File: src/rtl/uart_tx_param.sv
// uart_tx_param: parametrised UART transmitter clocked directly from hwclk.
//
// Frame format: one start bit (low), then DATA_W data bits LSB first, then an
// optional parity bit, then STOP_BITS stop bits (high). The bit period is
// CLKS_PER_BIT = CLK_FREQ / BAUD cycles of hwclk. No derived baud clock is used.
//
// Optional feature macro: UART_TX_PARITY_EN
//   defined   - PARITY state compiled in; every frame carries a parity bit
//               (even when PARITY_ODD = 0, odd when PARITY_ODD = 1).
//   undefined - DATA goes straight to STOP; PARITY_ODD is ignored.
//
// Ports:
//   hwclk      in   sole clock, rising edge
//   rst        in   asynchronous active-high reset
//   tx_data    in   word to send, sampled only on handshake
//   tx_valid   in   source has a word
//   tx_ready   out  high only in IDLE; accept on tx_valid && tx_ready
//   ftdi_tx    out  serial line, idle high, driven from a flop
//   busy       out  high while a frame is in flight
//   frame_done out  one-cycle pulse in the last cycle of the final stop bit
module uart_tx_param #(
  parameter int unsigned CLK_FREQ   = 12000000,
  parameter int unsigned BAUD       = 9600,
  parameter int unsigned DATA_W     = 8,
  parameter int unsigned STOP_BITS  = 1,
  parameter int unsigned PARITY_ODD = 0
) (
  input  logic              hwclk,
  input  logic              rst,
  input  logic [DATA_W-1:0] tx_data,
  input  logic              tx_valid,
  output logic              tx_ready,
  output logic              ftdi_tx,
  output logic              busy,
  output logic              frame_done
);

  localparam int unsigned ClksPerBit = CLK_FREQ / BAUD;
  localparam int unsigned CntW       = (ClksPerBit > 1) ? $clog2(ClksPerBit) : 1;
  localparam int unsigned IdxW       = $clog2(DATA_W);
  localparam logic [CntW-1:0] BitLast = CntW'(ClksPerBit - 1);
  localparam logic [IdxW-1:0] IdxLast = IdxW'(DATA_W - 1);

  if (ClksPerBit < 2 || DATA_W < 5 || DATA_W > 9 || STOP_BITS < 1 || STOP_BITS > 2 ||
      PARITY_ODD > 1) begin : g_param_check
    $error("uart_tx_param: illegal parameter set");
  end

`ifdef UART_TX_PARITY_EN
  typedef enum logic [2:0] {StIdle, StStart, StData, StParity, StStop} state_e;
`else
  typedef enum logic [2:0] {StIdle, StStart, StData, StStop} state_e;
`endif

  state_e            r_state, w_state_d;
  logic [CntW-1:0]   r_timer, w_timer_d;
  logic [IdxW-1:0]   r_bit_idx, w_bit_idx_d;
  logic              r_stop_idx, w_stop_idx_d;
  logic [DATA_W-1:0] r_shift, w_shift_d;
  logic              r_tx, w_tx_d;
  logic              w_bit_end;
  logic              w_stop_last;
`ifdef UART_TX_PARITY_EN
  logic              r_par, w_par_d;
`endif

  always_ff @(posedge hwclk or posedge rst) begin
    if (rst) begin
      r_state    <= StIdle;
      r_timer    <= '0;
      r_bit_idx  <= '0;
      r_stop_idx <= 1'b0;
      r_shift    <= '0;
      r_tx       <= 1'b1;
`ifdef UART_TX_PARITY_EN
      r_par      <= 1'b0;
`endif
    end else begin
      r_state    <= w_state_d;
      r_timer    <= w_timer_d;
      r_bit_idx  <= w_bit_idx_d;
      r_stop_idx <= w_stop_idx_d;
      r_shift    <= w_shift_d;
      r_tx       <= w_tx_d;
`ifdef UART_TX_PARITY_EN
      r_par      <= w_par_d;
`endif
    end
  end

  always_comb begin
    w_state_d    = r_state;
    w_timer_d    = r_timer;
    w_bit_idx_d  = r_bit_idx;
    w_stop_idx_d = r_stop_idx;
    w_shift_d    = r_shift;
    w_tx_d       = 1'b1;
`ifdef UART_TX_PARITY_EN
    w_par_d      = r_par;
`endif
    w_bit_end    = (r_timer == BitLast);
    w_stop_last  = (r_stop_idx == 1'(STOP_BITS - 1));

    // Timer wraps exactly at each bit boundary, so every bit is ClksPerBit long.
    if (r_state != StIdle) begin
      w_timer_d = w_bit_end ? '0 : r_timer + 1'b1;
    end

    unique case (r_state)
      StIdle: begin
        w_timer_d = '0;
        if (tx_valid) begin
          w_state_d    = StStart;
          w_shift_d    = tx_data;
          w_bit_idx_d  = '0;
          w_stop_idx_d = 1'b0;
`ifdef UART_TX_PARITY_EN
          w_par_d      = (^tx_data) ^ 1'(PARITY_ODD);
`endif
        end
      end
      StStart: begin
        if (w_bit_end) w_state_d = StData;
      end
      StData: begin
        if (w_bit_end) begin
          if (r_bit_idx == IdxLast) begin
`ifdef UART_TX_PARITY_EN
            w_state_d = StParity;
`else
            w_state_d = StStop;
`endif
          end else begin
            w_bit_idx_d = r_bit_idx + 1'b1;
            w_shift_d   = {1'b0, r_shift[DATA_W-1:1]};
          end
        end
      end
`ifdef UART_TX_PARITY_EN
      StParity: begin
        if (w_bit_end) w_state_d = StStop;
      end
`endif
      StStop: begin
        if (w_bit_end) begin
          if (w_stop_last) w_state_d = StIdle;
          else             w_stop_idx_d = r_stop_idx + 1'b1;
        end
      end
      default: w_state_d = StIdle;
    endcase

    // Line level is registered from the next state so ftdi_tx is glitch-free.
    case (w_state_d)
      StStart:  w_tx_d = 1'b0;
      StData:   w_tx_d = w_shift_d[0];
`ifdef UART_TX_PARITY_EN
      StParity: w_tx_d = w_par_d;
`endif
      default:  w_tx_d = 1'b1;
    endcase
  end

  assign tx_ready   = (r_state == StIdle);
  assign busy       = (r_state != StIdle);
  assign frame_done = (r_state == StStop) && w_bit_end && w_stop_last;
  assign ftdi_tx    = r_tx;

endmodule

File: config.mk
export PLATFORM = asap7
export DESIGN_NAME = uart_tx_param
export DESIGN_NICKNAME = d
export VERILOG_FILES = /design/src/rtl/uart_tx_param.sv
export SDC_FILE = /design/constraint.sdc
export NUM_CORES = 1
export LEC_CHECK = 0
export ABC_AREA = 1
export BUFFER_PORTS_ARGS = -buffer_cell BUFx2_ASAP7_75t_R
export CORE_MARGIN = 1.2
export CORE_UTILIZATION = 30
export CORNER = TC
export CTS_BUF_LIST = BUFx4_ASAP7_75t_R
export DETAILED_ROUTE_END_ITERATION = 6
export SETUP_SLACK_MARGIN = 15.0
export SYNTH_ARGS = -nofsm -noshare
export SYNTH_HDL_FRONTEND = slang
export SYNTH_SLANG_ARGS = --single-unit
File: constraint.sdc
# times in ps, capacitances in fF
create_clock -name hwclk -period 320 [get_ports hwclk]
set_input_delay 64 -clock hwclk [delete_from_list [all_inputs] [get_ports hwclk]]
set_output_delay 64 -clock hwclk [all_outputs]
set_load 0.5 [all_outputs]
# Yosys cells after proc, flatten, opt, wreduce, memory -nomap -nowiden

Cells that the tools add are included.

Output and inout port bits: 4
Bits of input ports: 11
Bits in registers: 27

Muxes and demuxes: 23
Bitwise operators: 1
Reduce and logical (&&, ||, !) cells: 9
Equality and inequality tests: 11
Add/subtract/negate cells: 3

Operators by type and width:

| kind                                                            | count |
|---|---|
| 11-bit 2-to-1 mux                                               | 3 |
| 3-bit 2-to-1 mux                                                | 9 |
| 8-bit 2-to-1 mux                                                | 3 |
| 8-bit case mux with 2 select lines                              | 1 |
| 3-bit case mux with 4 select lines                              | 1 |
| 11-bit by 1-bit adder with 11-bit output, second input constant | 1 |
| 11-bit == test, second input constant                           | 1 |
| 3-bit by 2-bit == test with 1-bit output, second input constant | 3 |
| 2-bit != test, second input constant                            | 4 |
| 3-bit by 1-bit == test with 1-bit output, second input constant | 2 |
| 3-bit case mux with 2 select lines                              | 1 |
| 2-bit nonzero test                                              | 3 |
| 1-bit case mux with 2 select lines                              | 2 |
| 4-bit AND reduction                                             | 1 |
| 3-bit by 1-bit adder with 3-bit output, second input constant   | 1 |
| 3-bit == test, second input constant                            | 1 |
| 3-bit logical NOT                                               | 1 |
| 1-bit 2-to-1 mux                                                | 3 |
| 3-bit AND reduction                                             | 1 |
| 3-bit nonzero test                                              | 1 |
| 1-bit logical AND                                               | 2 |
| 1-bit adder, second input constant                              | 1 |
| 1-bit NOT                                                       | 1 |

# Logic depth before layout (Yosys ltp)

Gate-level depths: netlist of run 1.

Depth in word-level cells: 6
Gate-level depth with buffers: 8
Depth with buffers taken out: 8

# Worst setup path after synthesis of run 1

Ideal clock, no wire load.

Path kind: reg2reg
From: register r_state[0]
To: register r_bit_idx[1]
Library setup time: 18.7 ps
Required time: 301.3 ps
Arrival: 237.4 ps
Path slack: 63.9 ps
Cell stages (with the launch flop): 9
Cells stage by stage: DFFASRHQNx1 INVx3 NOR2x1 INVx2 NOR2x1 AO21x1 BUFx6f NOR2x1 AO21x2

Longest elaborated chain between the ends: 3
Elaborated cells on any way between the ends: 8
Those cells by class: eq/ne (4); mux (1); reduce/logical (3)

Ends and longest elaborated chain:

| item                                                                                 | RTL line | source |
|---|---|---|
| start: declaration                                                                   | 55       | `state_e r_state, w_state_d;` |
| start signal: assignment                                                             | 69       | `r_state <= StIdle;` |
| start signal: assignment                                                             | 79       | `r_state <= w_state_d;` |
| 3-bit by 2-bit == test with 1-bit output / 3-bit logical NOT (equally long branches) | 109      | `unique case (r_state)` |
| 2-bit != test (no source line) / 2-bit nonzero test (equally long branches)          | -        |  |
| 4-bit AND reduction (no source line)                                                 | -        |  |
| end signal: assignment                                                               | 81       | `r_bit_idx <= w_bit_idx_d;` |
| end: declaration                                                                     | 57       | `logic [IdxW-1:0] r_bit_idx, w_bit_idx_d;` |

Several ways; a longest one is shown, not always the timed one.
A chain may end at the register's enable or synchronous reset.

# Worst setup path in the final report of run 1

From: register r_timer[5]
To: output frame_done

Longest elaborated chain between the ends: 3

Ends and longest elaborated chain:

| item                            | RTL line | source |
|---|---|---|
| start: declaration              | 56       | `logic [CntW-1:0] r_timer, w_timer_d;` |
| start signal: assignment        | 80       | `r_timer <= w_timer_d;` |
| 11-bit == test                  | 101      | `w_bit_end = (r_timer == BitLast);` |
| 1-bit logical AND (2 in series) | 166      | `assign frame_done = (r_state == StStop) && w_bit_end && w_stop_last;` |
| end: declaration                | 35       | `output logic frame_done` |

No other way between the ends.

==> impl_metrics.prom, run 1 <==
# TYPE chip_impl_metric gauge
chip_impl_metric{name="m3_wirelength",unit="microns"} 205
chip_impl_metric{name="synth.top_cell.area_share",unit=""} 0.425
chip_impl_info{name="synth_commonest_cells",value="INVx1_ASAP7_75t_R, DFFASRHQNx1_ASAP7_75t_R, NOR2x1_ASAP7_75t_R"} 1
chip_impl_metric{name="io_buffer_count",unit=""} 14
chip_impl_info{name="hold_class",value="input port to register"} 1
chip_impl_info{name="crit_path_cell_trace",value="NOR3x2, AND5x1, BUFx2"} 1
chip_impl_metric{name="ir_worst_vdd",unit="mV"} 1.82
chip_impl_metric{name="synth_sequential_area_ratio",unit=""} 0.425
chip_impl_metric{name="detailedPlacementHpwl",unit="microns"} 306
chip_impl_metric{name="numClockSinks",unit=""} 25
chip_impl_metric{name="initial_utilization",unit=""} 0.313
chip_impl_metric{name="setup_tns",unit="ps"} 0
chip_impl_metric{name="synth_seq_cells",unit=""} 25
chip_impl_metric{name="drt_first_iter_violations",unit=""} 14
chip_impl_metric{name="floorplan.die_area",unit="sq um"} 122
chip_impl_metric{name="grt.total_usage",unit=""} 0.0418
chip_impl_metric{name="async_reset_ff_frac",unit=""} 1.00
chip_impl_metric{name="grt_pass1_wl",unit="microns"} 672
chip_impl_info{name="grt_setup_unrepaired",value="true"} 1
chip_impl_info{name="tritoncts_clock_tree",value="done"} 1
chip_impl_info{name="yosysTopAreaCell",value="DFFASRHQNx1_ASAP7_75t_R"} 1
chip_impl_metric{name="synthToLayoutAreaGrowth",unit="%"} 23.6
chip_impl_metric{name="via_count",unit=""} 1530
chip_impl_metric{name="syn_avg_cell_area",unit="sq um"} 0.137
chip_impl_metric{name="worstPathRequired",unit="ps"} 256
chip_impl_metric{name="die_w",unit="microns"} 11.0
chip_impl_metric{name="detail_route.wirelength",unit="microns"} 394
chip_impl_metric{name="dp_slack",unit="ps"} 38.4
chip_impl_metric{name="postLayoutSetupSlackWorst",unit="ps"} 20.9
chip_impl_metric{name="standard_cell_rows",unit=""} 31
chip_impl_metric{name="leakagePower",unit="uW"} 0.0219
chip_impl_metric{name="pwr_density_cell",unit="nW/um^2"} 4670
chip_impl_info{name="cts-root-buf",value="BUFx4_ASAP7_75t_R"} 1
chip_impl_info{name="worst-setup-path-type",value="register to primary output"} 1
chip_impl_metric{name="max_freq",unit="MHz"} 3340
chip_impl_metric{name="die_h",unit="microns"} 11.0
chip_impl_metric{name="post_route_antenna_net_violation_count",unit=""} 0
chip_impl_metric{name="clkLatencyLatePin",unit="ps"} 54
chip_impl_metric{name="post_synth_instance_area",unit="sq um"} 22.3
chip_impl_info{name="ys_dominant_reg_cell",value="DFFASRHQNx1_ASAP7_75t_R"} 1
chip_impl_info{name="run_status",value="complete, no violations"} 1
chip_impl_metric{name="cpPeakStageDelay",unit="ps"} 81
chip_impl_metric{name="report.power.total",unit="uW"} 129
chip_impl_info{name="slowest_cell_on_the_critical_path",value="DFFASRHQNx1_ASAP7_75t_R"} 1
chip_impl_metric{name="cts_hold_buffers",unit=""} 0
chip_impl_metric{name="drv.max_cap_violation_count",unit=""} 0
chip_impl_metric{name="critical_path.max_fanout",unit=""} 5
chip_impl_metric{name="cts_buffers",unit=""} 3
chip_impl_metric{name="clkSlewWorstSetupHoldPaths",unit="ps"} 27
chip_impl_metric{name="hold_violations",unit=""} 0
chip_impl_info{name="cp-start-kind",value="register"} 1
chip_impl_metric{name="syn_inst_count",unit=""} 163
chip_impl_metric{name="boundaryPins",unit=""} 15
chip_impl_metric{name="synth-warning-count",unit=""} 1
chip_impl_metric{name="report.final.setup_viol",unit=""} 0
chip_impl_metric{name="hold-worst-slack",unit="ps"} 26.1
chip_impl_metric{name="timing_worst_slew_pin_value",unit="ps"} 132
chip_impl_metric{name="worst_case_clock_buffer_depth",unit=""} 2
chip_impl_metric{name="antenna_cells_inserted",unit=""} 0
chip_impl_metric{name="layout-drive-gt1-share",unit=""} 0.264
chip_impl_metric{name="first_global_vias",unit=""} 1461
chip_impl_metric{name="final_net_count",unit=""} 228
chip_impl_metric{name="route.layer.m2.wl",unit="microns"} 152
chip_impl_metric{name="detail_route.drc_violations",unit=""} 0
chip_impl_metric{name="cts-htree-levels",unit=""} 1
chip_impl_metric{name="ys_types",unit=""} 26
chip_impl_metric{name="max-slew-margin-rel",unit=""} 0.588
chip_impl_metric{name="grt_max_degree",unit=""} 16
chip_impl_metric{name="total_global_routing_overflow",unit=""} 0
chip_impl_metric{name="critical_path_arrival",unit="ps"} 235
chip_impl_info{name="synth_area_leaders",value="DFFASRHQNx1_ASAP7_75t_R, NOR2x1_ASAP7_75t_R, INVx1_ASAP7_75t_R"} 1
chip_impl_metric{name="place.gp.congestion",unit=""} 0.513
chip_impl_metric{name="avgRoutedWirePerCell",unit="microns"} 1.42
chip_impl_metric{name="fin_skew",unit="ps"} 2.96
chip_impl_metric{name="vias_per_cell",unit=""} 5.50
chip_impl_metric{name="finalWorstPathRequiredPeriod",unit="ps"} 299
chip_impl_metric{name="wl_m4",unit="microns"} 24
chip_impl_metric{name="timing_max_transition_violations_final",unit=""} 0
chip_impl_info{name="synth_most_common_cell",value="INVx1_ASAP7_75t_R"} 1
chip_impl_info{name="endpoint_kind",value="primary output"} 1
chip_impl_metric{name="firstDrtPassIters",unit=""} 2
chip_impl_metric{name="min_period_over_period",unit=""} 0.935
chip_impl_metric{name="core-area",unit="sq um"} 71.4
[worst max-delay path: cells and delay by family (launching register included)]
family / cells / cell delay, ps
flip-flops: 1 / 81
AND/OR/NAND/NOR: 2 / 79
buffers and inverters: 1 / 19
[metal layers]
metal | GRT usage | vias up | part of all wire
M7 | 0 | - | 0
M6 | 0 | 0 | 0
M5 | 0.0115 | 0 | 0.030
M4 | 0.0134 | 10 | 0.061
M3 | 0.0888 | 53 | 0.52
M2 | 0.0886 | 866 | 0.39
M1 | - | 601 | -
[logic make-up after synthesis]
logic type	share of synthesized area
AOI/OAI and AO/OA	0.190
xor gates and xnor gates	0.0144
buffers and inverters	0.0810
DFF	0.425
other	0.00196
and+or+nand+nor	0.288
[timing repair]
action | 4_1_cts | 5_1_grt
resized for setup | 1 | 0
setup endpoints to repair | 2 | 2
pin swaps | 0 | 0
setup buffers | 6 | 3
[where the power goes]
| part | leakage, uW | internal (uW) | switching (uW) |
|---|---|---|---|
| Sequential | 0.00419 | 65.4 | 1.67 |
| Clock | 0.000477 | 22.6 | 28.2 |
| Combinational | 0.0172 | 4.04 | 6.89 |
| Total | 0.0219 | 92.0 | 36.7 |
[final cells by class]
| cell class | instances | area (sq um) |
|---|---|---|
| tie | 25 | 1.09 |
| clock buffer | 4 | 0.408 |
| sequential | 25 | 9.48 |
| timing repair buffer | 27 | 2.16 |
| tap | 62 | 1.81 |
| inverter | 33 | 1.52 |
| fill | 374 | 43.8 |
| multi-input combinational | 102 | 11.1 |
[metrics by stage]
step                cells  cell area (sq um)  utilization
floorplan             187               23.4            -
global placement      265               26.3        0.368
detailed placement    265               26.3        0.368
CTS                   275               27.3        0.383
global route          278               27.6        0.386
finish                278               27.6        0.386
[worst paths after layout]
| path | startpoint | cells past startpoint | slack (ps) | endpoint |
|---|---|---|---|---|
| max | r_timer[5] | 3 | 21 | frame_done |
| min | tx_data[3] | 3 | 26 | r_shift[3] |
| max reg2reg | r_timer[5] | 6 | 39 | r_shift[4] |
| min reg2reg | r_shift[5] | 1 | 55 | r_shift[5] |
| max in group asynchronous | rst | 3 | 206 | r_timer[0] |
| min in group asynchronous | rst | 2 | 35 | r_shift[4] |
[flip-flops by register name (all words and copies together) (netlist names)]
signal / cells
ftdi_tx: 1
r_bit_idx: 3
r_shift: 8
r_state: 2
r_timer: 11
[layout by cell type, fill, tap and decap left out, drive strengths merged, types with 2 or more instances in the layout]
cell,instances
TIEHI,25
AOI21,7
BUF,31
INV,33
AND2,9
NOR3,3
NOR2,18
AND3,9
AO21,11
OAI21,9
OR3,2
NAND2,13
OA21,5
NAND3,6
AOI22,6
DFFASRHQN,25
(Power assumes the default switching activity.)
==> run 2, diff against run 1 <==
==> constraint.sdc (replaced) <==
# times in ps, capacitances in fF
create_clock -name hwclk -period 320 [get_ports hwclk]
set_input_delay 0 -clock hwclk [delete_from_list [all_inputs] [get_ports hwclk]]
set_output_delay 0 -clock hwclk [all_outputs]
set_load 0.5 [all_outputs]
==> impl_metrics.prom, run 2 (synthesis gave the netlist of run 1 again) <==
# TYPE chip_impl_metric gauge
chip_impl_metric{name="floorplan.die_area",unit="sq um"} 122
chip_impl_info{name="crit_path_cell_trace",value="INVx1, NOR2x1, NAND2x1, NOR3x1, AO21x1, BUFx3, OAI21x1"} 1
chip_impl_metric{name="grt.total_usage",unit=""} 0.0424
chip_impl_metric{name="cts_buffers",unit=""} 3
chip_impl_metric{name="placed_cells",unit=""} 266
chip_impl_metric{name="avgRoutedWirePerCell",unit="microns"} 1.34
chip_impl_metric{name="post_layout_instance_area",unit="sq um"} 28.6
chip_impl_metric{name="clkSlewWorstSetupHoldPaths",unit="ps"} 26
chip_impl_metric{name="cpPeakStageDelay",unit="ps"} 79
chip_impl_metric{name="numClockSinks",unit=""} 25
chip_impl_info{name="slowest_cell_on_the_critical_path",value="DFFASRHQNx1_ASAP7_75t_R"} 1
chip_impl_metric{name="io_buffer_count",unit=""} 14
chip_impl_metric{name="vias_per_cell",unit=""} 5.31
chip_impl_metric{name="grt_max_degree",unit=""} 15
chip_impl_metric{name="hold_violations",unit=""} 0
chip_impl_info{name="endpoint_kind",value="register"} 1
chip_impl_info{name="cts-root-buf",value="BUFx4_ASAP7_75t_R"} 1
chip_impl_info{name="worst-setup-path-type",value="register to register"} 1
chip_impl_metric{name="report.final.setup_viol",unit=""} 0
chip_impl_metric{name="place.gp.congestion",unit=""} 0.521
chip_impl_metric{name="layout-drive-gt1-share",unit=""} 0.316
chip_impl_metric{name="clkLatencyLatePin",unit="ps"} 54
chip_impl_metric{name="placedInstanceArea",unit="sq um"} 26.3
chip_impl_metric{name="final_cell_count_no_fill",unit=""} 296
chip_impl_metric{name="finalWorstPathRequiredPeriod",unit="ps"} 278
chip_impl_metric{name="initial_utilization",unit=""} 0.313
chip_impl_metric{name="largest_register_ffs",unit=""} 11
chip_impl_info{name="layout.cells.most_common_list",value="BUFx2_ASAP7_75t_R, INVx1_ASAP7_75t_R, DFFASRHQNx1_ASAP7_75t_R, TIEHIx1_ASAP7_75t_R, NOR2x1_ASAP7_75t_R"} 1
chip_impl_info{name="top_regs",value="r_timer x11, r_shift x8, r_bit_idx x3"} 1
chip_impl_metric{name="via_count",unit=""} 1573
chip_impl_metric{name="total_global_routing_overflow",unit=""} 0
chip_impl_metric{name="worst_case_clock_buffer_depth",unit=""} 2
chip_impl_metric{name="post_cts_resize_count",unit=""} 0
chip_impl_metric{name="final_net_count",unit=""} 246
chip_impl_info{name="run_status",value="complete, no violations"} 1
chip_impl_metric{name="antenna_cells_inserted",unit=""} 0
chip_impl_metric{name="firstDrtPassIters",unit=""} 2
chip_impl_metric{name="route.layer.m2.wl",unit="microns"} 160
chip_impl_metric{name="drv.max_cap_violation_count",unit=""} 0
chip_impl_metric{name="timing_worst_slew_pin_value",unit="ps"} 127
chip_impl_metric{name="first_global_vias",unit=""} 1556
chip_impl_metric{name="wl_m4",unit="microns"} 17
chip_impl_info{name="worst_path_dominant_cell_family",value="flip-flops"} 1
chip_impl_metric{name="detailedPlacementHpwl",unit="microns"} 302
chip_impl_metric{name="boundaryPins",unit=""} 15
chip_impl_metric{name="worst-path-buf-inv",unit=""} 2
chip_impl_info{name="most_common_cell_after_layout_fill_and_taps_aside",value="BUFx2_ASAP7_75t_R"} 1
chip_impl_metric{name="core-area",unit="sq um"} 71.4
chip_impl_metric{name="detail_route.drc_violations",unit=""} 0
chip_impl_metric{name="critical_path_arrival",unit="ps"} 314
chip_impl_metric{name="max_freq",unit="MHz"} 3600
chip_impl_metric{name="critical_path.max_fanout",unit=""} 6
chip_impl_metric{name="fin_skew",unit="ps"} 3.18
chip_impl_info{name="tritoncts_clock_tree",value="done"} 1
chip_impl_metric{name="m3_wirelength",unit="microns"} 208
chip_impl_metric{name="drt_first_iter_violations",unit=""} 14
chip_impl_metric{name="die_w",unit="microns"} 11.0
chip_impl_metric{name="timing_max_transition_violations_final",unit=""} 0
chip_impl_info{name="grt_setup_unrepaired",value="false"} 1
chip_impl_metric{name="setup_tns",unit="ps"} 0
chip_impl_metric{name="max-slew-margin-rel",unit=""} 0.603
chip_impl_metric{name="leakagePower",unit="uW"} 0.0225
chip_impl_metric{name="min_period_over_period",unit=""} 0.869
chip_impl_info{name="cp-start-kind",value="register"} 1
chip_impl_metric{name="detail_route.wirelength",unit="microns"} 396
chip_impl_metric{name="standard_cell_rows",unit=""} 31
chip_impl_info{name="hold_class",value="input port to async pin"} 1
chip_impl_metric{name="die_h",unit="microns"} 11.0
chip_impl_metric{name="worstPathRequired",unit="ps"} 356
chip_impl_info{name="register_with_the_highest_flop_count",value="r_timer"} 1
chip_impl_metric{name="ir_worst_vdd",unit="mV"} 1.89
chip_impl_metric{name="grt_pass1_wl",unit="microns"} 689
chip_impl_metric{name="post_route_antenna_net_violation_count",unit=""} 0
chip_impl_metric{name="cts-htree-levels",unit=""} 1
chip_impl_metric{name="synthToLayoutAreaGrowth",unit="%"} 28.3
chip_impl_metric{name="pwr_density_cell",unit="nW/um^2"} 4600
-- run 2: metrics by stage --
step                power [uW]   util  worst slack [ps]  hold WS, ps
detailed placement        80.0  0.369              40.7         25.1
global route               136  0.401              23.6         9.29
CTS                        133  0.401              41.7         4.80
floorplan                 76.5      -              63.9         6.08
finish                     132  0.401              42.1         5.44
global placement          79.9  0.369              44.4         25.5
-- run 2: tightest hold or removal path: stages --
cell               delay, ps
BUFx2_ASAP7_75t_R         15
BUFx2_ASAP7_75t_R         17
BUFx2_ASAP7_75t_R         17
INVx1_ASAP7_75t_R         49
-- run 2: path summary, 6_finish.rpt --
check	endpoint	startpoint	slack, ps	depth (start not counted)
max	r_shift[1]	r_timer[1]	42	7
min	r_shift[5]	rst	5	4
max reg2reg	r_shift[1]	r_timer[1]	42	7
min reg2reg	r_shift[3]	r_shift[3]	56	1
max in group asynchronous	r_timer[3]	rst	237	5
min in group hwclk	r_shift[3]	tx_data[3]	14	6
-- run 2: report_power, final --
group          switching (uW)  internal, uW
Clock                    27.3          22.6
Combinational            7.89          6.98
Sequential               1.69          65.4
-- run 2: cell type report --
type | count | area (sq um)
clock buffer | 4 | 0.408
fill | 384 | 42.8
inverter | 33 | 1.52
multi-input combinational | 102 | 11.0
sequential | 25 | 9.48
tap | 62 | 1.81
tie | 25 | 1.09
timing repair buffer | 45 | 3.35
-- run 2: per-layer routing --
layer / part of all wire / global-route usage / up-vias
M2: 0.40 / 0.0902 / 890
M7: 0 / 0 / -
M1: - / - / 637
M3: 0.53 / 0.0921 / 38
M4: 0.043 / 0.0131 / 8
M6: 0 / 0 / 0
M5: 0.023 / 0.00914 / 0
-- run 2: what timing repair did --
item                      CTS  global route
hold buffers               26             0
setup buffers               0             0
hold endpoints to repair   22             0
